<file path="src/rtl/render_scheduler_pkg.sv">
// Shared widths, screen geometry, FSM encodings and command bundle
// for the page renderer's drawing scheduler.
package render_scheduler_pkg;

   localparam int COLOR_W   = 3;
   localparam int X_W       = 8;
   localparam int Y_W       = 7;
   localparam int CHAR_W    = 8;
   localparam int SIZE_W    = 3;
   localparam int SCREEN_W  = 160;
   localparam int SCREEN_H  = 120;
   localparam int GLYPH_DIM = 8;

   typedef enum logic [2:0] {
      IDLE    = 3'd0,
      RECT    = 3'd1,
      G_FETCH = 3'd2,
      G_WAIT  = 3'd3,
      G_EMIT  = 3'd4
   } state_t;

   typedef struct packed {
      logic [COLOR_W-1:0] color;
      logic [X_W-1:0]     x;
      logic [Y_W-1:0]     y;
      logic [X_W-1:0]     w;
      logic [Y_W-1:0]     h;
      logic [CHAR_W-1:0]  ch;
      logic [SIZE_W-1:0]  size;
   } cmd_t;

   function automatic logic on_screen(
      input logic [X_W:0] x,
      input logic [Y_W:0] y
   );
      return (x < (X_W+1)'(SCREEN_W)) &&
             (y < (Y_W+1)'(SCREEN_H));
   endfunction

endpackage

</file>
<file path="src/rtl/render_scheduler_if.sv">
// Command, font ROM and pixel-write signals of the scheduler.
// slave is the scheduler's view, master the environment's.
interface render_scheduler_if;
   import render_scheduler_pkg::*;

   logic               txt_req;
   logic               txt_ack;
   logic [CHAR_W-1:0]  txt_char;
   logic [COLOR_W-1:0] txt_color;
   logic [SIZE_W-1:0]  txt_size;
   logic [X_W-1:0]     txt_x;
   logic [Y_W-1:0]     txt_y;

   logic               blk_req;
   logic               blk_ack;
   logic [COLOR_W-1:0] blk_color;
   logic [X_W-1:0]     blk_x;
   logic [Y_W-1:0]     blk_y;
   logic [X_W-1:0]     blk_w;
   logic [Y_W-1:0]     blk_h;

   logic [CHAR_W+2:0]  font_addr;
   logic [7:0]         font_data;

   logic               pix_valid;
   logic               pix_ready;
   logic [X_W-1:0]     pix_x;
   logic [Y_W-1:0]     pix_y;
   logic [COLOR_W-1:0] pix_color;
   logic               busy;

   modport slave (
      input  txt_req, txt_char, txt_color, txt_size, txt_x, txt_y,
      output txt_ack,
      input  blk_req, blk_color, blk_x, blk_y, blk_w, blk_h,
      output blk_ack,
      output font_addr,
      input  font_data,
      output pix_valid, pix_x, pix_y, pix_color,
      input  pix_ready,
      output busy
   );

   modport master (
      output txt_req, txt_char, txt_color, txt_size, txt_x, txt_y,
      input  txt_ack,
      output blk_req, blk_color, blk_x, blk_y, blk_w, blk_h,
      input  blk_ack,
      input  font_addr,
      output font_data,
      input  pix_valid, pix_x, pix_y, pix_color,
      output pix_ready,
      input  busy
   );

endinterface

</file>
<file path="src/rtl/render_scheduler_span_walker.sv">
// Two-level counter: inner index sweeps 0..inner_n-1 per outer step.
// Wraps to (0,0) after the last position so it can be reused.
module render_scheduler_span_walker #(
   parameter int OW = 7,
   parameter int IW = 8
) (
   input  logic          clock,
   input  logic          resetn,
   input  logic          load,
   input  logic          adv,
   input  logic [OW-1:0] outer_n,
   input  logic [IW-1:0] inner_n,
   output logic [OW-1:0] outer_i,
   output logic [IW-1:0] inner_i,
   output logic          done
);

   localparam logic [OW-1:0] OONE = 1;
   localparam logic [IW-1:0] IONE = 1;

   logic [OW-1:0] o_cnt;
   logic [IW-1:0] i_cnt;
   logic          o_end;
   logic          i_end;

   assign o_end = outer_i == o_cnt - OONE;
   assign i_end = inner_i == i_cnt - IONE;
   assign done  = o_end & i_end;

   always_ff @(posedge clock or negedge resetn) begin
      if (!resetn) begin
         o_cnt   <= '0;
         i_cnt   <= '0;
         outer_i <= '0;
         inner_i <= '0;
      end else if (load) begin
         o_cnt   <= outer_n;
         i_cnt   <= inner_n;
         outer_i <= '0;
         inner_i <= '0;
      end else if (adv) begin
         if (i_end) begin
            inner_i <= '0;
            outer_i <= o_end ? '0 : outer_i + OONE;
         end else begin
            inner_i <= inner_i + IONE;
         end
      end
   end

endmodule

</file>
<file path="src/rtl/render_scheduler.sv">
// Round-robin text/block arbiter and rasteriser onto a single
// framebuffer pixel-write port, with glyph rows from the font ROM.
module render_scheduler
   import render_scheduler_pkg::*;
(
   input  logic              clock,
   input  logic              resetn,
   render_scheduler_if.slave bus
);

   state_t            state;
   cmd_t              cmd;
   logic              prefer_txt;
   logic [2:0]        col;
   logic [2:0]        row;
   logic [7:0]        bits;
   logic              txt_ack_q;
   logic              blk_ack_q;

   logic              any_req;
   logic              pick_blk;
   logic              load;
   logic              rect_mode;
   logic              emit_mode;
   logic              empty;
   logic              valid;
   logic              step;
   logic              wdone;
   logic [SIZE_W-1:0] tsize;
   logic [Y_W-1:0]    outer_n;
   logic [Y_W-1:0]    outer_i;
   logic [X_W-1:0]    inner_n;
   logic [X_W-1:0]    inner_i;
   logic [X_W:0]      cx;
   logic [Y_W:0]      cy;

   assign tsize    = (bus.txt_size == '0) ? SIZE_W'(1) : bus.txt_size;
   assign any_req  = bus.txt_req | bus.blk_req;
   assign pick_blk = bus.blk_req & (~bus.txt_req | ~prefer_txt);
   assign load     = (state == IDLE) & any_req;
   assign outer_n  = pick_blk ? bus.blk_h : Y_W'(tsize);
   assign inner_n  = pick_blk ? bus.blk_w : X_W'(tsize);

   render_scheduler_span_walker #(
      .OW(Y_W),
      .IW(X_W)
   ) u_span_walker (
      .clock   (clock),
      .resetn  (resetn),
      .load    (load),
      .adv     (step),
      .outer_n (outer_n),
      .inner_n (inner_n),
      .outer_i (outer_i),
      .inner_i (inner_i),
      .done    (wdone)
   );

   // One bit wider than the ports so clipped positions never wrap
   always_comb begin
      cx = {1'b0, cmd.x} + {1'b0, inner_i};
      cy = {1'b0, cmd.y} + {1'b0, outer_i};
      if (emit_mode) begin
         cx = cx + (X_W+1)'(col) * (X_W+1)'(cmd.size);
         cy = cy + (Y_W+1)'(row) * (Y_W+1)'(cmd.size);
      end
   end

   assign rect_mode = state == RECT;
   assign emit_mode = state == G_EMIT;
   assign empty     = (cmd.w == '0) | (cmd.h == '0);
   assign valid     = on_screen(cx, cy) &
                      ((rect_mode & ~empty) | (emit_mode & bits[~col]));
   assign step      = (rect_mode | emit_mode) & (~valid | bus.pix_ready);

   assign bus.pix_valid = valid;
   assign bus.pix_x     = cx[X_W-1:0];
   assign bus.pix_y     = cy[Y_W-1:0];
   assign bus.pix_color = cmd.color;
   assign bus.font_addr = {cmd.ch, row};
   assign bus.txt_ack   = txt_ack_q;
   assign bus.blk_ack   = blk_ack_q;
   assign bus.busy      = state != IDLE;

   always_ff @(posedge clock or negedge resetn) begin
      if (!resetn) begin
         state      <= IDLE;
         cmd        <= '0;
         prefer_txt <= 1'b0;
         col        <= '0;
         row        <= '0;
         bits       <= '0;
         txt_ack_q  <= 1'b0;
         blk_ack_q  <= 1'b0;
      end else begin
         txt_ack_q <= 1'b0;
         blk_ack_q <= 1'b0;
         unique case (state)
            IDLE: begin
               if (any_req && pick_blk) begin
                  cmd.color  <= bus.blk_color;
                  cmd.x      <= bus.blk_x;
                  cmd.y      <= bus.blk_y;
                  cmd.w      <= bus.blk_w;
                  cmd.h      <= bus.blk_h;
                  cmd.ch     <= '0;
                  cmd.size   <= SIZE_W'(1);
                  blk_ack_q  <= 1'b1;
                  prefer_txt <= 1'b1;
                  state      <= RECT;
               end else if (any_req) begin
                  cmd.color  <= bus.txt_color;
                  cmd.x      <= bus.txt_x;
                  cmd.y      <= bus.txt_y;
                  cmd.w      <= '0;
                  cmd.h      <= '0;
                  cmd.ch     <= bus.txt_char;
                  cmd.size   <= tsize;
                  txt_ack_q  <= 1'b1;
                  prefer_txt <= 1'b0;
                  col        <= '0;
                  row        <= '0;
                  state      <= G_FETCH;
               end
            end
            RECT: begin
               if (step && (empty || wdone)) state <= IDLE;
            end
            G_FETCH: state <= G_WAIT;
            G_WAIT: begin
               bits  <= bus.font_data;
               state <= G_EMIT;
            end
            G_EMIT: begin
               if (step && wdone) begin
                  col <= col + 3'd1;
                  if (col == 3'(GLYPH_DIM-1)) begin
                     row   <= row + 3'd1;
                     state <= (row == 3'(GLYPH_DIM-1)) ? IDLE : G_FETCH;
                  end
               end
            end
            default: state <= IDLE;
         endcase
      end
   end

endmodule

</file>
<file path="src/flat_wrapper.sv">
// flat-port wrapper written by rule: the top's interface ports become plain ports
module render_scheduler_flat import render_scheduler_pkg::*;
  (clock, resetn, bus_txt_req, bus_txt_char, bus_txt_color, bus_txt_size, bus_txt_x, bus_txt_y, bus_txt_ack, bus_blk_req, bus_blk_color, bus_blk_x, bus_blk_y, bus_blk_w, bus_blk_h, bus_blk_ack, bus_font_addr, bus_font_data, bus_pix_valid, bus_pix_x, bus_pix_y, bus_pix_color, bus_pix_ready, bus_busy);
  render_scheduler_if bus_i ();
  input  logic clock;
  input  logic resetn;
  input wire logic [$bits(bus_i.txt_req)-1:0] bus_txt_req;
  input wire logic [$bits(bus_i.txt_char)-1:0] bus_txt_char;
  input wire logic [$bits(bus_i.txt_color)-1:0] bus_txt_color;
  input wire logic [$bits(bus_i.txt_size)-1:0] bus_txt_size;
  input wire logic [$bits(bus_i.txt_x)-1:0] bus_txt_x;
  input wire logic [$bits(bus_i.txt_y)-1:0] bus_txt_y;
  output wire logic [$bits(bus_i.txt_ack)-1:0] bus_txt_ack;
  input wire logic [$bits(bus_i.blk_req)-1:0] bus_blk_req;
  input wire logic [$bits(bus_i.blk_color)-1:0] bus_blk_color;
  input wire logic [$bits(bus_i.blk_x)-1:0] bus_blk_x;
  input wire logic [$bits(bus_i.blk_y)-1:0] bus_blk_y;
  input wire logic [$bits(bus_i.blk_w)-1:0] bus_blk_w;
  input wire logic [$bits(bus_i.blk_h)-1:0] bus_blk_h;
  output wire logic [$bits(bus_i.blk_ack)-1:0] bus_blk_ack;
  output wire logic [$bits(bus_i.font_addr)-1:0] bus_font_addr;
  input wire logic [$bits(bus_i.font_data)-1:0] bus_font_data;
  output wire logic [$bits(bus_i.pix_valid)-1:0] bus_pix_valid;
  output wire logic [$bits(bus_i.pix_x)-1:0] bus_pix_x;
  output wire logic [$bits(bus_i.pix_y)-1:0] bus_pix_y;
  output wire logic [$bits(bus_i.pix_color)-1:0] bus_pix_color;
  input wire logic [$bits(bus_i.pix_ready)-1:0] bus_pix_ready;
  output wire logic [$bits(bus_i.busy)-1:0] bus_busy;
  assign bus_i.txt_req = bus_txt_req;
  assign bus_i.txt_char = bus_txt_char;
  assign bus_i.txt_color = bus_txt_color;
  assign bus_i.txt_size = bus_txt_size;
  assign bus_i.txt_x = bus_txt_x;
  assign bus_i.txt_y = bus_txt_y;
  assign bus_txt_ack = bus_i.txt_ack;
  assign bus_i.blk_req = bus_blk_req;
  assign bus_i.blk_color = bus_blk_color;
  assign bus_i.blk_x = bus_blk_x;
  assign bus_i.blk_y = bus_blk_y;
  assign bus_i.blk_w = bus_blk_w;
  assign bus_i.blk_h = bus_blk_h;
  assign bus_blk_ack = bus_i.blk_ack;
  assign bus_font_addr = bus_i.font_addr;
  assign bus_i.font_data = bus_font_data;
  assign bus_pix_valid = bus_i.pix_valid;
  assign bus_pix_x = bus_i.pix_x;
  assign bus_pix_y = bus_i.pix_y;
  assign bus_pix_color = bus_i.pix_color;
  assign bus_i.pix_ready = bus_pix_ready;
  assign bus_busy = bus_i.busy;
  render_scheduler u_core (.clock(clock), .resetn(resetn), .bus(bus_i));
endmodule
</file>
<file path="config.mk">
export PLATFORM = ihp-sg13g2
export DESIGN_NAME = render_scheduler_flat
export DESIGN_NICKNAME = d
export VERILOG_FILES = /design/src/rtl/render_scheduler_pkg.sv /design/src/rtl/render_scheduler_if.sv /design/src/rtl/render_scheduler_span_walker.sv /design/src/rtl/render_scheduler.sv /design/src/flat_wrapper.sv
export SDC_FILE = /design/constraint.sdc
export NUM_CORES = 1
export LEC_CHECK = 0
export BUFFER_PORTS_ARGS = -buffer_cell sg13g2_buf_2
export CAP_MARGIN = 15
export CORE_MARGIN = 20
export CORE_UTILIZATION = 59
export DETAILED_ROUTE_END_ITERATION = 8
export PLACE_DENSITY = 0.92
export SLEW_MARGIN = 10
export SYNTH_ARGS = -nofsm -noshare
export SYNTH_HDL_FRONTEND = slang
export SYNTH_SLANG_ARGS = --single-unit
</file>
<file path="constraint.sdc">
create_clock -name clock -period 2.82 [get_ports clock]
set_clock_uncertainty 0.15 [all_clocks]
set_input_delay 0.423 -clock clock [delete_from_list [all_inputs] [get_ports clock]]
set_output_delay 0.423 -clock clock [all_outputs]
set_load 0.1 [all_outputs]
</file>
==> results by group, run 1 <==
Routing
  – Vias/cell: 6.79
  – DRC Markers: 0
  – Antenna Nets Post-Route: 0
  – Metal2 WL: 15300 um
  – First DRT Iteration DRCs: 675
  – DR WL Metal4: between 3000 and 4000 um
  – Pre-antenna DRT Iters: 5
  – WL/cell: about 27 um
  – Post-Route WL: between 30000 and 40000 um
  – Vias: approximately 7800
  – Detail Route Metal3 WL: 12400 um

CTS
  – H-tree lvl count: 4
  – Skew-Pair Late Insertion Delay: approximately 0.29 ns
  – Clock Tree Buf Depth: 2
  – CTS Sinks: 85
  – CTS Buf Count: 17
  – Root buffer cell: buf_8
  – CTS clk-pin slew, worst paths: roughly 0.03 ns
  – CTS tree: built

Die
  – Well tap count: 0
  – Initial Util: 0.614
  – Die Y-Extent: 185 um
  – IO Pins: about 110
  – Die area: 34200 um^2
  – Die X: between 150 and 200 um
  – Row count: 37
  – Core Area: ~20000 um^2

Timing
  – Period utilization: 1.07
  – Fmax: 330 MHz
  – Setup_tns: -2.28 ns
  – Setup-failing EPs final: 25
  – Slew HR: 0.845
  – Hold slack: about 0.14 ns
  – Unrepaired setup endpoints after global routing: true
  – Min cycle time layout: 3.03 ns
  – Setup WS post-layout: -0.211 ns
  – Max-fanout violation count: 1
  – Final Hold Fails: 0
  – Least-Margin Pin Slew: slightly below 0.4 ns
  – Final Slew Violations: 0

Global routing
  – Pin count of the biggest net entering global routing: 17
  – GRT Overall Usage: 0.113
  – First-pass GRT wire length: around 45000 um
  – Vias in the first global route: 6789
  – Overflow after GRT: 0
  – Number of antenna violations at the first check in global routing: 0

Worst setup path
  – CP Data Required Time: between 2 and 2.5 ns
  – Crit path DAT: between 2 and 2.5 ns
  – Crit Path Category: flop to primary output
  – Critical Path Fanout Max: 4
  – Worst Setup End Kind: primary output
  – Setup crit start kind: flop

Placed design
  – PortBufs: 107
  – DP Wirelength: 21900 um
  – DP Worst Slack: -0.0367 ns
  – Final GP Congestion: around 0.55

Synth
  – Synth top area cells: dfrbpq_1, o21ai_1, nand2_1
  – Post-synth net total: around 990
  – Most used flip-flop cell after synthesis: dfrbpq_1
  – Post-Syn Area: 12400 um^2
  – Yosys top cell by area: dfrbpq_1
  – Sequential share of the synthesized area: 0.336
  – Post-synthesis cell count: about 920
  – Synth cell types: 37
  – Synth Register Bits: 85
  – Yosys warns: 1
  – Share of the synthesized area in the top cell type: 0.336
  – Synthesized area per cell: 13.5 um^2

Run
  – Max-cap viol count: 0

Layout
  – Number of diodes: 0
  – Share of cells above drive strength 1: 0.173
  – Final Core Density: 0.748
  – Fillers: roughly 820
  – Nets: ~1200
  – Area grow syn2layout: 21.8%

Status
  – Outcome: complete, but fails checks
  – Violated checks: max-fanout violations, negative setup slack

Min path
  – Worst hold path type: flop to flop
synthesized netlist by cell type, drive strengths merged, types with 25 or more instances:
| cell type | n |
|---|---|
| a21oi | 34 |
| a22oi | 55 |
| and2 | 29 |
| buf | 95 |
| dfrbpq | 85 |
| inv | 46 |
| nand2 | 97 |
| nand3 | 42 |
| nor2 | 77 |
| nor3 | 26 |
| o21ai | 102 |
| xnor2 | 45 |
| xor2 | 25 |
final cells by class:
cell class,count,area (um^2),share of cell area
clock inverters,11,59.9,0.00396
repair buffers,290,2690,0.178
flip-flops and latches,85,4180,0.277
inverters,46,258,0.0170
clock buffers,17,749,0.0496
multi-input cells,692,7170,0.474
what timing repair did:
action / in CTS / in global routing
pin swaps: 30 / 27
setup buffers: 50 / 33
resized for setup: 33 / 32
hold buffers: 0 / 0
endpoints found under the setup margin: 19 / 31
kinds of logic after synthesis:
kind of cell    share of synthesized area
mux                                0.0368
compound gates                      0.174
xor+xnor                           0.0819
buf+inv                            0.0949
simple gates                        0.277
flops                               0.336
per-stage QoR:
| step | instance area (um^2) | std cells |
|---|---|---|
| after global routing | 15100 | 1141 |
| after floorplan | 12500 | 918 |
| after detailed placement | 13400 | 1034 |
| after CTS | 14700 | 1110 |
| final | 15100 | 1141 |
| after global placement | 13400 | 1034 |
worst max-delay path, cell delays in order, from the launching register on:
cell      delay, ns
dfrbpq_1       0.24
a22oi_1        0.17
buf_1          0.11
nor2_2         0.09
xnor2_1        0.19
and3_1         0.18
o21ai_1        0.13
a22oi_1        0.18
a22oi_1        0.15
or2_1          0.17
a221oi_1       0.19
and4_2         0.25
buf_16         0.11
routing by layer:
| layer | GRT usage | vias up | share of wire |
|---|---|---|---|
| Metal3 | 0.164 | 564 | 0.40 |
| Metal4 | 0.0126 | 9 | 0.11 |
| Metal1 | - | 3678 | - |
| Metal2 | 0.292 | 3500 | 0.49 |
| Metal5 | 0 | - | 0.00084 |
path summary, 6_finish.rpt:
kind	from	to	slack (ns)	cells after the start
setup / recovery	u_core.cmd[33]	bus_pix_valid	-0.21	12
hold / removal	u_core.bus.pix_color[1]	u_core.bus.pix_color[1]	0.14	2
setup reg to reg	u_core.cmd[33]	u_core.u_span_walker.inner_i[5]	-0.14	17
hold reg to reg	u_core.bus.pix_color[1]	u_core.bus.pix_color[1]	0.14	2
max in group asynchronous	resetn	u_core.u_span_walker.inner_i[4]	1.55	4
min in group asynchronous	resetn	u_core.bits[7]	0.23	1
layout by cell type, fill, tap and decap left out, types with 16 or more instances in the layout:
cell and count:
nor2_1 73, buf_2 114, inv_1 55, nand3b_1 16, nand3_1 42, dfrbpq_1 75
and2_1 27, nor3_1 23, nand2_1 86, nand4_1 21, xnor2_1 45, a22oi_1 55
xor2_1 25, or2_1 19, buf_1 154, a21oi_1 28, mux2_1 21, buf_16 20
o21ai_1 102
flip-flops by register name, summed over array words and instances (netlist names), 5 cells and up:
register                      flops
u_core.cmd                       26
u_core.bits                       8
u_core.bus.font_addr              8
u_core.u_span_walker.i_cnt        8
u_core.u_span_walker.inner_i      8
u_core.u_span_walker.outer_i      7
u_core.u_span_walker.o_cnt        5
Power of run 1 is left out: the tool's default activity adds up to more than one toggle a clock period on the data nets, which glitch-free logic cannot reach.
==> run 2, diff against run 1 <==
CORE_UTILIZATION = 60   (was 59)
CTS_CLUSTER_SIZE = 5   (was not set)
PLACE_DENSITY = 0.93   (was 0.92)
clock period = 3.9 ns   (was 2.82 ns; I/O delays follow)
==> run 2 against run 1 <==
Compared with the run above: the flow finishes with violations (max-fanout violations); via count fell by 8.9%; cell count fell by 8.8%; hold slack got worse by 0.0036 ns; count of clock-buffer cells in the layout rose by 4; utilization fell by 5.6 points; worst setup slack improved by 0.60 ns; final area fell by 8.2%; sequential cell count did not move; non-clock buffer count fell by 104; largest cell class unchanged; highest routed layer unchanged.
==> results by group, run 2 (synthesized netlist as in run 1, its figures left out) <==
Worst setup path
  – Crit path DAT: 2.77 ns
  – CP Data Required Time: between 3 and 4 ns
  – Critical Path Fanout Max: 7
  – Worst path top cell family by delay: simple AND/OR/NAND/NOR gates
  – Crit Path Category: flop to primary output
  – Slowest CP cell: o21ai_1
  – Worst Setup End Kind: primary output
  – Setup crit start kind: flop
  – Critical Path Max Stage Delay: approximately 0.26 ns
  – Worst-path cell chain: buf_1, buf_1, nand2_1, nor3_1, nor3_1, o21ai_1, xnor2_1, o21ai_1, a221oi_1, mux2_1, xnor2_1, nand4_1, and4_2, buf_2
  – WP buf/inv: 3

CTS
  – Skew-Pair Late Insertion Delay: around 0.3 ns
  – Cts repair resizes: 0
  – Postcts setup bufs: 0
  – CTS clk-pin slew, worst paths: about 0.030 ns
  – CTS tree: built
  – CTS Hold Bufs: 0
  – Root buffer cell: buf_8
  – CTS Sinks: 85
  – Clock Tree Buf Depth: 2
  – CTS Buf Count: 17
  – H-tree lvl count: 4

Die
  – Die area: approximately 34000 um^2
  – Row count: 37
  – Initial Util: 0.618
  – Well tap count: 0
  – Die Y-Extent: approximately 180 um
  – IO Pins: between 100 and 150
  – Die X: roughly 180 um
  – Core Area: 20100 um^2

Timing
  – Least-Margin Pin Slew: 0.471 ns
  – Hold slack: between 0.1 and 0.15 ns
  – Setup_tns: 0 ns
  – Final Slew Violations: 0
  – Min cycle time layout: approximately 3.5 ns
  – Max-fanout violation count: 1
  – Fmax: approximately 290 MHz
  – Period utilization: 0.900
  – Setup-failing EPs final: 0
  – Unrepaired setup endpoints after global routing: false
  – Final Hold Fails: 0
  – Setup WS post-layout: just under 0.4 ns
  – Slew HR: 0.812

Layout
  – Nets: 1103
  – Area grow syn2layout: 11.8%
  – Fillers: approximately 970
  – Most common cell after layout, fill and taps aside: buf_2
  – Most frequent cells in the layout: buf_2, o21ai_1, nand2_1, buf_1, dfrbpq_1
  – Share of cells above drive strength 1: 0.133
  – Largest Register: u_core.cmd
  – Max reg flops: 26
  – Final Core Density: 0.691
  – Number of diodes: 0
  – Multi-input gate area: 7070 um^2
  – FF+latch area: around 4200 um^2

Routing
  – First DRT Iteration DRCs: between 500 and 600
  – Metal2 WL: between 10000 and 15000 um
  – Vias: approximately 7100
  – Pre-antenna DRT Iters: 5
  – Detail Route Metal3 WL: between 10000 and 15000 um
  – DRC Markers: 0
  – WL/cell: approximately 27 um
  – DR WL Metal4: ~2100 um
  – Post-Route WL: between 20000 and 30000 um
  – Antenna Nets Post-Route: 0
  – Vias/cell: approximately 6.8

Placed design
  – DP Wirelength: ~22000 um
  – Final GP Congestion: about 0.55
  – PortBufs: 107
  – DP Worst Slack: about 0.62 ns

Global routing
  – Pin count of the biggest net entering global routing: 17
  – Grt peak-use layer: Metal2
  – Global-route track usage on Metal4: 0.00349
  – First-pass GRT wire length: roughly 44000 um
  – Number of antenna violations at the first check in global routing: 0
  – Metal3 usage: 0.163
  – Metal2 Use GR: 0.293
  – Overflow after GRT: 0
  – GRT Overall Usage: 0.111
  – Vias in the first global route: 6703

Min path
  – Worst hold path type: flop to flop

Run
  – Max-cap viol count: 0

Status
  – Outcome: complete, but fails checks
  – Violated checks: max-fanout violations
run 2: cell count changes in the layout (fill, tap and decap cells not counted), sizes merged:
cell / previous run / this run
buf: 307 / 207
run 2: metal layers:
metal / up-vias / part of all wire
Metal1: 3470 / -
Metal2: 3183 / 0.50
Metal3: 402 / 0.42
Metal4: 9 / 0.075
Metal5: - / 0.0024
run 2: worst min-delay path: stages, from the launching register on:
cell and delay, ns:
dfrbpq_1 0.18, nand2_1 0.04, o21ai_1 0.04
run 2: stage by stage:
stage	instances	instance area (um^2)
5_1_grt	1041	13900
4_1_cts	1041	13900
3_3_place_gp	1009	13000
3_5_place_dp	1009	13000
2_1_floorplan	918	12400
6_report	1041	13900
run 2: final timing paths:
check,startpoint,depth (start not counted),to,slack (ns)
min in group asynchronous,resetn,1,u_core.bus.font_addr[7],0.37
max in group asynchronous,resetn,5,u_core.u_span_walker.outer_i[2],2.28
worst min-delay path,u_core.bus.pix_color[0],2,u_core.bus.pix_color[0],0.14
worst min register to register,u_core.bus.pix_color[0],2,u_core.bus.pix_color[0],0.14
worst max register to register,u_core.cmd[0],17,u_core.row[0],0.51
worst max-delay path,u_core.cmd[0],14,bus_pix_valid,0.39
run 2: final cells by class:
class	instances	share of cell area
Inverter	46	0.0183
Multi-Input combinational cell	692	0.510
Timing Repair Buffer	186	0.111
Sequential cell	85	0.300
Clock inverter	11	0.00431
Clock buffer	21	0.0561
Power of run 2 is left out for the same reason.
==> run 3, diff against run 2 <==
CORE_ASPECT_RATIO = 1.25   (was not set)
==> run 3 against run 2 <==
Compared with the run above: the run still ends with max-fanout violations unresolved; cell count up 0.29%; largest cell class unchanged; highest routed layer unchanged; sequential cell count is the same; routed wire length down 1.7%; sequential share of layout area about the same; hold slack is essentially flat; non-clock buffer count increased by 7; first-iteration DRC count is 11% higher; register-to-register slack worse by 0.08 ns; global-route usage fell by 0.19 points.
==> results by group, run 3 (synthesized netlist as in run 1, its figures left out) <==
Die
  – Well tap count: 0
  – Die X: 169 um
  – Die area: 33900 um^2
  – Row count: slightly above 40
  – IO Pins: between 100 and 150
  – Core Area: ~20000 um^2
  – Initial Util: 0.625
  – Die Y-Extent: between 200 and 250 um

Worst setup path
  – Crit path top cell by count: buf_1
  – Reg2reg setup slack: 0.43 ns
  – Critical Path Max Stage Delay: ~0.25 ns
  – R2r startpoint: u_core.cmd[0]
  – Critical Path Fanout Max: 7
  – Depth of the worst register-to-register path: 17
  – CP Data Required Time: 3.16 ns
  – Crit path depth: 15
  – Crit path from: u_core.cmd[0]
  – Slowest CP cell: dfrbpq_1
  – Worst-path cell chain: buf_1, buf_1, buf_1, nand2_2, a21o_1, a221oi_1, o21ai_1, a21oi_1, o21ai_1, a221oi_1, mux2_1, xnor2_1, nand4_1, and4_2, buf_2
  – Worst path top cell family by delay: compound AO/OA/AOI/OAI gates
  – Crit path DAT: around 3 ns
  – WP buf/inv: 4
  – Crit Path Category: flop to primary output
  – Setup crit start kind: flop
  – Worst Setup End Kind: primary output
  – Crit path to: bus_pix_valid
  – R2R Path End: u_core.col[2]

Timing
  – Setup_tns: 0 ns
  – Min cycle time layout: 3.70 ns
  – Period utilization: 0.949
  – Setup-failing EPs final: 0
  – Slew HR: 0.800
  – Max-fanout violation count: 1
  – Final Hold Fails: 0
  – Fmax: roughly 270 MHz
  – Unrepaired setup endpoints after global routing: false
  – Least-Margin Pin Slew: 0.503 ns
  – Final Slew Violations: 0

Layout
  – Max reg flops: 26
  – Share of cells above drive strength 1: 0.132
  – Nets: between 1000 and 1500
  – Most common cell after layout, fill and taps aside: buf_2
  – Largest Register: u_core.cmd
  – Most frequent cells in the layout: buf_2, o21ai_1, nand2_1, buf_1, dfrbpq_1
  – Number of diodes: 0
  – Area grow syn2layout: 12.0%

Run
  – Max-cap viol count: 0

Status
  – Violated checks: max-fanout violations
  – Outcome: complete, but fails checks

CTS
  – CTS Sinks: between 80 and 90
  – CTS Buf Count: 17
  – CTS clk-pin slew, worst paths: around 0.030 ns
  – Root buffer cell: buf_8
  – H-tree lvl count: 4
  – Clock Tree Buf Depth: 2
  – Cts repair resizes: 0
  – CTS tree: built
  – Skew-Pair Late Insertion Delay: 0.31 ns

Global routing
  – Global-route track usage on Metal4: 0.00534
  – Metal3 usage: 0.153
  – Overflow after GRT: 0
  – Number of antenna violations at the first check in global routing: 0
  – Grt peak-use layer: Metal2
  – GRT Overall Usage: 0.109
  – Vias in the first global route: roughly 6600
  – First-pass GRT wire length: approximately 43000 um
  – Metal2 Use GR: 0.297
  – Pin count of the biggest net entering global routing: 17

Routing
  – Pre-antenna DRT Iters: 5
  – WL/cell: approximately 26 um
  – Vias/cell: 6.81
  – Antenna Nets Post-Route: 0
  – Vias: 7114
  – First DRT Iteration DRCs: 596
  – Post-Route WL: approximately 27000 um
  – DRC Markers: 0

Placed design
  – Final GP Congestion: 0.551
  – PortBufs: 107
  – DP Wirelength: roughly 22000 um

Min path
  – Worst hold path type: flop to flop
[run 3: changes by cell type in the layout (fill, tap and decap cells not counted), sizes merged]
cell,before,now
buf,207,210
[run 3: cell type report]
| type | instances | area, um^2 |
|---|---|---|
| Clock buffer | 17 | 749 |
| Clock inverter | 11 | 59.9 |
| Fill cell | 951 | 5960 |
| Inverter | 46 | 254 |
| Multi-Input combinational cell | 692 | 7070 |
| Sequential cell | 85 | 4170 |
| Timing Repair Buffer | 193 | 1600 |
[run 3: routing by layer]
metal	wire (um)	share of wire	vias up
Metal1	-	-	3476
Metal2	14200	0.52	3229
Metal3	11000	0.40	405
Metal4	2170	0.079	4
Metal5	35	0.0013	-
[run 3: metrics by stage]
stage	utilization	worst slack, ns	instances	hold WS, ns	instance area [um^2]
floorplan	-	0.148	918	0.110	12400
global placement	0.657	0.740	1010	0.122	13000
detailed placement	0.657	0.537	1010	0.126	13000
CTS	0.698	0.244	1038	0.135	13900
global route	0.700	0.0159	1044	0.154	13900
finish	0.700	0.198	1044	0.137	13900
[run 3: tightest hold or removal path, stage by stage (launching register included)]
cell and delay (ns):
dfrbpq_1 0.18, nand2_1 0.04, o21ai_1 0.04
[run 3: worst min-delay path by stage]
| stage | slack, ns | to | cells after the start | start |
|---|---|---|---|---|
| floorplan | 0.11 | u_core.bus.pix_color[0] | 2 | u_core.bus.pix_color[0] |
| CTS | 0.14 | u_core.bus.pix_color[0] | 2 | u_core.bus.pix_color[0] |
| global route | 0.15 | u_core.bus.pix_color[0] | 2 | u_core.bus.pix_color[0] |
| detailed placement | 0.13 | u_core.bus.pix_color[1] | 2 | u_core.bus.pix_color[1] |
| global placement | 0.12 | u_core.bus.pix_color[1] | 2 | u_core.bus.pix_color[1] |
| finish | 0.14 | u_core.bus.pix_color[0] | 2 | u_core.bus.pix_color[0] |
[run 3: what timing repair did]
action	in CTS	in global routing
endpoints found under the hold margin	0	0
hold buffers	0	0
setup buffers	0	6
endpoints found under the setup margin	0	1
Power of run 3 is left out for the same reason.
